$ cat src/rtl/udm_cpu_mem_arbiter.sv
// Two-master (CPU data port / UART debug master) arbiter onto one memory port.
// Round-robin between masters, grant held through memory stalls, at most one read in flight.
module udm_cpu_mem_arbiter #(
    parameter int ADDR_WIDTH = 32,
    parameter int DATA_WIDTH = 32
) (
    input  logic                    clk_i,
    input  logic                    rst_i,

    input  logic                    cpu_req_i,
    input  logic                    cpu_we_i,
    input  logic [ADDR_WIDTH-1:0]   cpu_addr_i,
    input  logic [DATA_WIDTH/8-1:0] cpu_be_i,
    input  logic [DATA_WIDTH-1:0]   cpu_wdata_i,
    output logic                    cpu_ack_o,
    output logic                    cpu_resp_o,
    output logic [DATA_WIDTH-1:0]   cpu_rdata_o,

    input  logic                    udm_req_i,
    input  logic                    udm_we_i,
    input  logic [ADDR_WIDTH-1:0]   udm_addr_i,
    input  logic [DATA_WIDTH/8-1:0] udm_be_i,
    input  logic [DATA_WIDTH-1:0]   udm_wdata_i,
    output logic                    udm_ack_o,
    output logic                    udm_resp_o,
    output logic [DATA_WIDTH-1:0]   udm_rdata_o,

    output logic                    mem_req_o,
    output logic                    mem_we_o,
    output logic [ADDR_WIDTH-1:0]   mem_addr_o,
    output logic [DATA_WIDTH/8-1:0] mem_be_o,
    output logic [DATA_WIDTH-1:0]   mem_wdata_o,
    input  logic                    mem_ack_i,
    input  logic                    mem_resp_i,
    input  logic [DATA_WIDTH-1:0]   mem_rdata_i,

    output logic                    dbg_wait_resp_o
);

    // Handshake: a master holds req and payload stable until its ack; ack is
    // mem_ack_i routed to the granted master; resp pulses once per accepted read.
    typedef enum logic {
        ST_IDLE      = 1'b0,
        ST_WAIT_RESP = 1'b1
    } state_e;

    state_e state_q, state_d;
    logic   lock_q, lock_d;
    logic   lock_udm_q, lock_udm_d;
    logic   owner_udm_q, owner_udm_d;
    logic   last_udm_q, last_udm_d;
    logic   gnt_cpu, gnt_udm;
    logic   resp_valid;

    always_ff @(posedge clk_i) begin
        if (rst_i) begin
            state_q     <= ST_IDLE;
            lock_q      <= 1'b0;
            lock_udm_q  <= 1'b0;
            owner_udm_q <= 1'b0;
            last_udm_q  <= 1'b1;   // "UDM served last" so the CPU wins the first tie
        end else begin
            state_q     <= state_d;
            lock_q      <= lock_d;
            lock_udm_q  <= lock_udm_d;
            owner_udm_q <= owner_udm_d;
            last_udm_q  <= last_udm_d;
        end
    end

    always_comb begin
        gnt_cpu = 1'b0;
        gnt_udm = 1'b0;
        if (!rst_i && state_q == ST_IDLE) begin
            if (lock_q) begin
                gnt_cpu = !lock_udm_q && cpu_req_i;
                gnt_udm = lock_udm_q && udm_req_i;
            end else if (cpu_req_i && udm_req_i) begin
                gnt_cpu = last_udm_q;
                gnt_udm = !last_udm_q;
            end else begin
                gnt_cpu = cpu_req_i;
                gnt_udm = udm_req_i;
            end
        end
    end

    always_comb begin
        mem_req_o   = 1'b0;
        mem_we_o    = 1'b0;
        mem_addr_o  = '0;
        mem_be_o    = '0;
        mem_wdata_o = '0;
        if (gnt_cpu) begin
            mem_req_o   = 1'b1;
            mem_we_o    = cpu_we_i;
            mem_addr_o  = cpu_addr_i;
            mem_be_o    = cpu_be_i;
            mem_wdata_o = cpu_wdata_i;
        end else if (gnt_udm) begin
            mem_req_o   = 1'b1;
            mem_we_o    = udm_we_i;
            mem_addr_o  = udm_addr_i;
            mem_be_o    = udm_be_i;
            mem_wdata_o = udm_wdata_i;
        end
    end

    assign cpu_ack_o       = gnt_cpu && mem_ack_i;
    assign udm_ack_o       = gnt_udm && mem_ack_i;
    assign resp_valid      = !rst_i && state_q == ST_WAIT_RESP && mem_resp_i;
    assign cpu_resp_o      = resp_valid && !owner_udm_q;
    assign udm_resp_o      = resp_valid && owner_udm_q;
    assign cpu_rdata_o     = cpu_resp_o ? mem_rdata_i : '0;
    assign udm_rdata_o     = udm_resp_o ? mem_rdata_i : '0;
    assign dbg_wait_resp_o = !rst_i && state_q == ST_WAIT_RESP;

    always_comb begin
        state_d     = state_q;
        lock_d      = lock_q;
        lock_udm_d  = lock_udm_q;
        owner_udm_d = owner_udm_q;
        last_udm_d  = last_udm_q;
        case (state_q)
            ST_IDLE: begin
                if (mem_req_o && mem_ack_i) begin
                    last_udm_d = gnt_udm;
                    lock_d     = 1'b0;
                    if (!mem_we_o) begin
                        state_d     = ST_WAIT_RESP;
                        owner_udm_d = gnt_udm;
                    end
                end else if (mem_req_o) begin
                    lock_d     = 1'b1;
                    lock_udm_d = gnt_udm;
                end
            end
            ST_WAIT_RESP: begin
                if (mem_resp_i) begin
                    state_d = ST_IDLE;
                end
            end
            default: state_d = ST_IDLE;
        endcase
    end

endmodule

$ cat config.mk
export PLATFORM = ihp-sg13g2
export DESIGN_NAME = udm_cpu_mem_arbiter
export DESIGN_NICKNAME = d
export VERILOG_FILES = /design/src/rtl/udm_cpu_mem_arbiter.sv
export SDC_FILE = /design/constraint.sdc
export NUM_CORES = 1
export LEC_CHECK = 0
export BUFFER_PORTS_ARGS = -buffer_cell sg13g2_buf_2
export CELL_PAD_IN_SITES_DETAIL_PLACEMENT = 1
export CELL_PAD_IN_SITES_GLOBAL_PLACEMENT = 2
export CORE_UTILIZATION = 11
export CTS_CLUSTER_DIAMETER = 200
export DETAILED_ROUTE_END_ITERATION = 10
export PLACE_DENSITY_LB_ADDON = 0.1
export SYNTH_ARGS = -nofsm -noshare
export SYNTH_HDL_FRONTEND = slang
export SYNTH_SLANG_ARGS = --single-unit
$ cat constraint.sdc
create_clock -name clk_i -period 1 [get_ports clk_i]
set_input_delay 0.05 -clock clk_i [delete_from_list [all_inputs] [get_ports clk_i]]
set_output_delay 0.05 -clock clk_i [all_outputs]
set_load 0.03 [all_outputs]
==> flow_summary.toml, run 1 <==
[run]
maxCapViolCount = 0

[run_status]
failed_checks = "setup timing"
run_status = "finished, violations left"

[cells_and_area]
sequential_cell_area_um2 = 248.6
multiInputGateArea_um2 = 1682
drive_above_1_share = 0.6064
antenna_cells = 0
fin_nets = 830
final_area_um2 = 9076
syn_to_final_growth_pct = 219.2
nFillCells = 1872
final_cells = 653

[critical_path]
worstRegToRegCells = 7
worst_r2r_endpoint = "last_udm_q"
critPathSlowestCell = "dfrbpq_2"
critical_path_peak_fanout = 8
critical_path.cell_chain = "nor2_2 > a22oi_1 > and3_2 > buf_8 > buf_16 > buf_16 > a22oi_1 > inv_1 > buf_8"
crit_required_ns = 0.95
timing.critical_path.to_type = "primary output"
reg2reg_setup_slack_ns = -0.04
worst_ep_arrival_time_ns = 1.11
kind_of_critical_path = "flip-flop to primary output"
worst_setup_path_endpoint = "mem_wdata_o[23]"
timing.critical_path.from_type = "flip-flop"
largest_stage_delay_on_the_critical_path_ns = 0.20
crit-reg2reg-launch = "lock_q"
critPathLaunch = "lock_q"

[power_and_ir_drop]
power_density_nw_per_um2 = 245.9
reported_leakage_power_nw = 1115
vdd.ir_drop.worst_mv = 6.248

[sta]
period_needed_ns = 1.157
final_hold_viol_count = 0
finalSetupTns_ns = -15.55
final.hold.worst_slack_ns = 0.1534
report.final.slew_viol_count = 0
rsz0062_at_grt = "true"
worst-slew-pin-transition_ns = 0.1216
final.setup_skew_ns = 0.0009219
peak_clock_frequency_supported_by_timing_ghz = 0.8645
relSlewSlack = 0.9515
layout_setup_ws_ns = -0.1567
drv_fanout = 0
min_period_over_period = 1.157
setup_violations = 143

[drt]
avgRoutedWirePerCell_um = 30.99
vias_after_detailed_routing = 3071
first_iter_violations = 77
vias_per_cell = 4.703
first_pass_iters = 4
drcViolationCount = 0
totalWireLength_um = 20240
post_detailed_route_count_of_antenna_violating_nets = 0

[yosys]
synth_area_leader_cell = "a22oi_1"
synth-seq-area-share = 0.08623
ranking_of_synthesized_cells_by_instance_count = "inv_1 (70), a22oi_1 (69), and2_1 (65), buf_8 (21)"
postSynthAreaPerCell_um2 = 10.73
number_of_different_library_cells_in_the_post_synthesis_netlist = 25
yosysWarnings = 1
ys_seq_elements = 5
synthDominantCellAreaShare = 0.2635
post-synth-top-count-cell = "inv_1"
synth_area_um2 = 2843
netlist_instances = 265
top_reg_cell_synth = "dfrbpq_1"
synth_area_leaders = "a22oi_1 (26%), and2_1 (21%), buf_8 (17%), inv_1 (13%), dfrbpq_1 (8.6%)"

[global_route]
number_of_global_route_vias_before_repair = 3398
overflow = 0
grt_pass1_wl_um = 28660
groute.usage.overall = 0.06730
grt_max_degree = 9
grt_antenna_before_repair = 0

[clocking]
cts.sinks = 5
cts-root-buf = "buf_8"
cts_inserted_buffers = 3
cts_hold_buffers = 0
clock_latency_ns = 0.12
cts_max_path_buffers = 2
cts_tree = "done"
cts.clk_slew.worst_paths_ns = 0.02
htree_levels = 1

[floorplan]
dieHeight_um = 195.8
design.core.area_um2 = 25450
rows = 42
well_tap_count = 0
die_width_um = 195.8
floorplan.io_pins = 315
design.die.area_um2 = 38330
starting_utilization_of_the_core_area = 0.1117

[place]
gp_routability_congestion = 0.6351
place.detailed.instances = 612
place_area_um2 = 5821
place.detailed.hpwl_um = 17250
number_of_port_buffers = 314

[hold_path]
min-delay-path-class = "input pin to flip-flop"
state kept, by name, summed over array words and instances (netlist names):
name         cells
state_q          1
lock_udm_q       1
lock_q           1
last_udm_q       1
owner_udm_q      1
cell usage in the layout, fill, tap and decap left out, drive strengths merged:
master	instances
a21o	1
a21oi	2
a22oi	69
and2	66
and3	2
and4	1
buf	406
dfrbpq	5
inv	71
nand2	2
nand2b	5
nand3	1
nand3b	1
nor2	8
nor2b	2
nor4	1
o21ai	5
tiehi	5
worst max-delay path, delay by kind of cell (launching register included):
kind,cells,cell delay (ns)
buffers and inverters,5,0.42
AND/OR/NAND/NOR,2,0.23
flip-flops,1,0.20
AO/OA/AOI/OAI,2,0.14
how the worst min path moves through the flow:
stage	from	depth (start not counted)	endpoint	slack, ns
final	mem_resp_i	3	state_q	0.15
after global routing	mem_resp_i	3	state_q	0.18
after CTS	mem_resp_i	3	state_q	0.16
after detailed placement	mem_resp_i	3	state_q	0.28
after global placement	mem_resp_i	3	state_q	0.28
after floorplan	rst_i	1	lock_udm_q	0.10
area by class of cell:
type                            instances  area share
Tie cell                                5    0.003998
Sequential cell                         5     0.02739
Clock buffer                            3    0.007797
Clock inverter                          1   0.0005998
Timing Repair Buffer                  403      0.7325
Inverter                               70     0.04238
Multi-Input combinational cell        166      0.1853
per-stage QoR:
step	util	setup slack, ns	power [mW]
after floorplan	-	0.01197	0.8472
after global placement	0.2284	-0.1181	1.327
after CTS	0.3491	-0.1677	2.219
after detailed placement	0.2287	-0.2817	1.334
final	0.3566	-0.1567	2.232
after global routing	0.3566	-0.2249	2.340
what timing repair did:
action                     CTS  global route
resized for setup          350            26
setup endpoints to repair  138           144
pin swaps                  134            28
gates cloned                 0             0
setup buffers               38             6
layer usage:
layer,wire length (µm),track usage,vias to the layer above
Metal3,8719,0.1018,18
Metal2,11430,0.1757,1416
Metal4,93,0,0
Metal5,0,0,-
Metal1,-,-,1637
where the power goes:
part / total, mW / switching, mW / internal [mW]
combinational: 1.65 / 0.669 / 0.976
sequential: 0.292 / 0.00693 / 0.285
clock: 0.294 / 0.0704 / 0.223
total: 2.23 / 0.747 / 1.48
logic make-up (layout without fill, tap and decap cells):
logic type / count (synthesis) / after routing / share of synthesized area
buffers and inverters: 93 / 477 / 0.3277
AND/OR/NAND/NOR: 89 / 89 / 0.2913
AO/OA/AOI/OAI: 77 / 77 / 0.2923
flip-flops: 5 / 5 / 0.08623
other: 1 / 5 / 0.002555
Power figures use the tool's default switching activity.
==> run 2: changes to the inputs <==
==> constraint.sdc (replaced) <==
create_clock -name clk_i -period 1 [get_ports clk_i]
set_input_delay 0.15 -clock clk_i [delete_from_list [all_inputs] [get_ports clk_i]]
set_output_delay 0.15 -clock clk_i [all_outputs]
set_load 0.03 [all_outputs]
==> run 2 against run 1 <==
Net effect:
- the run still ends with setup timing unresolved
- wire length grew 0.20%
- fmax decreased by 7.1%
- sequential share of layout area is essentially flat
- critical endpoint is now mem_wdata_o[26]
- largest cell class unchanged
- largest power group unchanged
==> flow_summary.toml, run 2 (synthesis gave the netlist of run 1 again) <==
[critical_path]
critical_path.cell_chain = "nor2_2 > a22oi_1 > and3_2 > buf_8 > buf_8 > a22oi_1 > inv_1 > buf_8"
crit_path_frequent_cell = "buf_8"
timing.critical_path.to_type = "primary output"
worstRegToRegCells = 8
crit-reg2reg-launch = "lock_q"
crit_required_ns = 0.85
largest_stage_delay_on_the_critical_path_ns = 0.22
worst_ep_arrival_time_ns = 1.10
reg2reg_setup_slack_ns = -0.16
critPathSlowestCell = "and3_2"
crit_buf_inv = 4
kind_of_critical_path = "flip-flop to primary output"
worst_r2r_endpoint = "lock_q"
crit_family = "buffers and inverters"
critical_path_peak_fanout = 7
timing.critical_path.from_type = "flip-flop"

[clocking]
clock_latency_ns = 0.12
cts-root-buf = "buf_8"
cts_max_path_buffers = 2
cts.sinks = 5
htree_levels = 1
cts_tree = "done"
cts.clk_slew.worst_paths_ns = 0.02
cts_inserted_buffers = 3

[global_route]
groute.usage.overall = 0.06712
overflow = 0
grt_pass1_wl_um = 28410
number_of_global_route_vias_before_repair = 3256
grt_max_degree = 9
grt_antenna_before_repair = 0

[sta]
period_needed_ns = 1.246
peak_clock_frequency_supported_by_timing_ghz = 0.8028
relSlewSlack = 0.9464
drv_fanout = 0
layout_setup_ws_ns = -0.2457
setup_violations = 143
final_hold_viol_count = 0
final.hold.worst_slack_ns = 0.2436
finalSetupTns_ns = -29.85
final.setup_skew_ns = 0.0003200
min_period_over_period = 1.246
report.final.slew_viol_count = 0
worst-slew-pin-transition_ns = 0.1344
rsz0062_at_grt = "true"

[cells_and_area]
syn_to_final_growth_pct = 219.2
layout_commonest_cell = "buf_2"
final_area_um2 = 9076
most-common-layout-cells = "buf_2 (184), buf_8 (177), a22oi_1 (69)"
final_cells = 648
fin_nets = 825
drive_above_1_share = 0.7099
final_core_util = 0.3566
antenna_cells = 0

[power_and_ir_drop]
power_density_nw_per_um2 = 247.3
reported_leakage_power_nw = 1118
cell_internal_pwr_mw = 1.479
p_total_mw = 2.244
vdd.ir_drop.worst_mv = 1.850
share_seq_of_total_power = 0.132
p_comb_frac = 0.731
clock_power_share = 0.137
switching_share = 0.3405
total_switching_power_uw = 764.3

[drt]
vias_after_detailed_routing = 3041
metal4_length_um = 272
post_detailed_route_count_of_antenna_violating_nets = 0
wl_metal2_um = 12260
avgRoutedWirePerCell_um = 31.30
drcViolationCount = 0
totalWireLength_um = 20280
first_iter_violations = 143
vias_per_cell = 4.693
metal3WireLength_um = 7750
first_pass_iters = 4

[place]
gp_routability_congestion = 0.6215
place_worst_setup_slack_ns = -0.2459
place.detailed.instances = 620
place_area_um2 = 5998
number_of_port_buffers = 314
place.detailed.hpwl_um = 17490

[floorplan]
design.core.area_um2 = 25450
rows = 42
design.die.area_um2 = 38330
well_tap_count = 0
die_width_um = 195.8
floorplan.io_pins = 315
dieHeight_um = 195.8
starting_utilization_of_the_core_area = 0.1117

[hold_path]
min-delay-path-class = "input pin to flip-flop"
worstHoldStart = "mem_resp_i"
min_to = "state_q"
worstHoldPathCells = 3

[run_status]
run_status = "finished, violations left"
failed_checks = "setup timing"

[run]
maxCapViolCount = 0
[run 2: what timing repair did]
item | 4_1_cts | 5_1_grt
pin swaps | 32 | 47
setup endpoints to repair | 143 | 144
gates resized for setup | 343 | 34
setup buffers | 23 | 13
hold buffers | 0 | 0
[run 2: power groups by stage]
stage                     Combinational (mW)  Sequential [mW]  Clock (mW)
after floorplan                        0.561            0.292           0
after global routing                    1.73            0.297       0.328
after CTS                               1.57            0.296       0.310
after detailed placement                1.05            0.295           0
after global placement                  1.04            0.294           0
final                                   1.64            0.296       0.308
[run 2: cell type report]
type	instances	area, µm²
fill	1847	16380
timing repair buffer	398	6521
multi-input combinational	166	1787
inverter	70	402.8
sequential	5	252.2
clock buffer	3	70.76
tie	5	36.29
clock inverter	1	5.443
[run 2: worst max-delay path by stage]
stage | depth (start not counted) | from | to | slack, ns
3_5_place_dp | 8 | lock_q | mem_addr_o[9] | -0.25
4_1_cts | 8 | lock_q | mem_wdata_o[19] | -0.24
5_1_grt | 8 | lock_q | mem_wdata_o[24] | -0.32
3_3_place_gp | 8 | lock_q | mem_addr_o[9] | -0.23
6_report | 8 | lock_q | mem_wdata_o[26] | -0.25
2_1_floorplan | 5 | state_q | cpu_rdata_o[22] | -0.04
[run 2: routing by layer]
| metal | up-vias | share of wire | GRT usage |
|---|---|---|---|
| Metal1 | 1633 | - | - |
| Metal2 | 1362 | 0.60 | 0.1864 |
| Metal3 | 46 | 0.38 | 0.09302 |
| Metal4 | 0 | 0.013 | 0 |
| Metal5 | - | 0 | 0 |
[run 2: worst min-delay path: stages]
cell      delay, ns
buf_2          0.07
nand2b_1       0.07
o21ai_1        0.04
==> run 3: changes to the inputs <==
==> constraint.sdc (replaced) <==
create_clock -name clk_i -period 1 [get_ports clk_i]
set_input_delay 0.1 -clock clk_i [delete_from_list [all_inputs] [get_ports clk_i]]
set_output_delay 0.1 -clock clk_i [all_outputs]
set_load 0.03 [all_outputs]
==> run 3 against run 2 <==
Net effect:
- the run still ends with setup timing unresolved
- global-route usage shrank 0.11 points
- hold slack lost 0.041 ns
- combinational power down 6%
- final area is 4.0% lower
- clock skew increased by 0.0016 ns
- sequential power about the same
- power down 4.9%
- fmax up 4.3%
- sequential share of layout area up 0.096 points
- utilization shrank 1.4 points
- largest power group unchanged
==> flow_summary.toml, run 3 (synthesis gave the netlist of run 1 again) <==
[sta]
worst-slew-pin-transition_ns = 0.1262
relSlewSlack = 0.9497
setup_violations = 138
final_hold_viol_count = 0
min_period_over_period = 1.194
rsz0062_at_grt = "true"
final.setup_skew_ns = 0.001936
report.final.slew_viol_count = 0
layout_setup_ws_ns = -0.1944
peak_clock_frequency_supported_by_timing_ghz = 0.8372
drv_fanout = 0
period_needed_ns = 1.194

[critical_path]
crit_buf_inv = 4
critical_path_peak_fanout = 8
timing.critical_path.from_type = "flip-flop"
critPathSlowestCell = "dfrbpq_2"
crit_family = "buffers and inverters"
kind_of_critical_path = "flip-flop to primary output"
largest_stage_delay_on_the_critical_path_ns = 0.20
worst_ep_arrival_time_ns = 1.09
timing.critical_path.to_type = "primary output"
critical_path.cell_chain = "nor2_2 > a22oi_1 > and3_2 > buf_8 > buf_4 > a22oi_1 > inv_1 > buf_4"
crit_required_ns = 0.90

[global_route]
groute.usage.overall = 0.06601
grt_pass1_wl_um = 27930
overflow = 0
grt_max_degree = 9
grt_antenna_before_repair = 0
number_of_global_route_vias_before_repair = 3287

[floorplan]
floorplan.io_pins = 315
starting_utilization_of_the_core_area = 0.1117
well_tap_count = 0
rows = 42
design.die.area_um2 = 38330
dieHeight_um = 195.8
design.core.area_um2 = 25450
die_width_um = 195.8

[run]
maxCapViolCount = 0

[cells_and_area]
final_area_um2 = 8709
most-common-layout-cells = "buf_2 (188), buf_8 (151), a22oi_1 (69)"
drive_above_1_share = 0.6973
layout_commonest_cell = "buf_2"
nFillCells = 1874
final_cells = 641
syn_to_final_growth_pct = 206.3
antenna_cells = 0
fin_nets = 818

[clocking]
cts.clk_slew.worst_paths_ns = 0.02
cts.sinks = 5
cts_max_path_buffers = 2
cts_tree = "done"
clock_latency_ns = 0.12
cts_hold_buffers = 0
cts_inserted_buffers = 3
cts-root-buf = "buf_8"
htree_levels = 1

[place]
place_worst_setup_slack_ns = -0.1660
place_area_um2 = 6060
place.detailed.instances = 614
gp_routability_congestion = 0.6127
number_of_port_buffers = 314
place.detailed.hpwl_um = 17230

[power_and_ir_drop]
reported_leakage_power_nw = 1129
power_density_nw_per_um2 = 245.1
p_total_mw = 2.135
vdd.ir_drop.worst_mv = 5.825

[hold_path]
min-delay-path-class = "input pin to flip-flop"

[drt]
vias_after_detailed_routing = 2897
first_iter_violations = 98
first_pass_iters = 4
vias_per_cell = 4.520
avgRoutedWirePerCell_um = 31.25
drcViolationCount = 0
post_detailed_route_count_of_antenna_violating_nets = 0
totalWireLength_um = 20030

[run_status]
run_status = "finished, violations left"
failed_checks = "setup timing"
## run 3: cell types whose count changed in the layout (fill, tap and decap cells not counted)
cell	change
and3_2	+1
dfrbpq_1	+1
inv_2	-7
buf_4	+16
buf_2	+4
and3_1	-1
dfrbpq_2	-1
buf_1	-1
buf_8	-26
inv_1	+7
## run 3: power breakdown
part / total, mW / switching, mW / internal, mW
clock: 0.297 / 0.0734 / 0.223
combinational: 1.54 / 0.652 / 0.891
sequential: 0.295 / 0.00839 / 0.286
total: 2.13 / 0.734 / 1.40
## run 3: repair_timing
item	in CTS	in global routing
resized for setup	300	41
setup buffers	22	9
pin swaps	95	25
endpoints found under the setup margin	143	144
## run 3: area by class of cell
type | instances | area [µm²] | share of cell area
multi-input cells | 166 | 1787 | 0.2052
clock buffers | 3 | 70.76 | 0.008125
repair buffers | 391 | 6169 | 0.7083
clock inverters | 1 | 5.443 | 0.0006250
inverters | 70 | 390.1 | 0.04479
flip-flops and latches | 5 | 250.4 | 0.02875
tie cells | 5 | 36.29 | 0.004167
## run 3: metal layers
layer	part of all wire	vias up	routed length, µm	track usage
Metal1	-	1610	-	-
Metal2	0.59	1269	11870	0.1793
Metal3	0.40	18	7965	0.09453
Metal4	0.0098	0	196	0
Metal5	0	-	0	0
## run 3: metrics by stage
stage / utilization / TNS (ns) / hold WS [ns]
floorplan: - / 0 / 0.1527
global placement: 0.2381 / -5.508 / 0.3301
detailed placement: 0.2381 / -7.835 / 0.3354
CTS: 0.3328 / -17.31 / 0.2053
global route: 0.3422 / -24.98 / 0.2213
finish: 0.3422 / -15.43 / 0.2025
## run 3: path summary, 6_finish.rpt
check	startpoint	endpoint	slack [ns]	cells past startpoint
max	lock_q	mem_wdata_o[21]	-0.19	8
min	mem_resp_i	state_q	0.20	3
max reg2reg	lock_q	state_q	-0.10	9
min reg2reg	owner_udm_q	owner_udm_q	0.39	3
## run 3: worst register-to-register path, delay by kind of cell (launching register included)
family                 cells  stage delay (ns)
DFF                        1             0.20
AOI/OAI and AO/OA          2             0.10
and+or+nand+nor            3             0.33
buffers and inverters      4             0.35
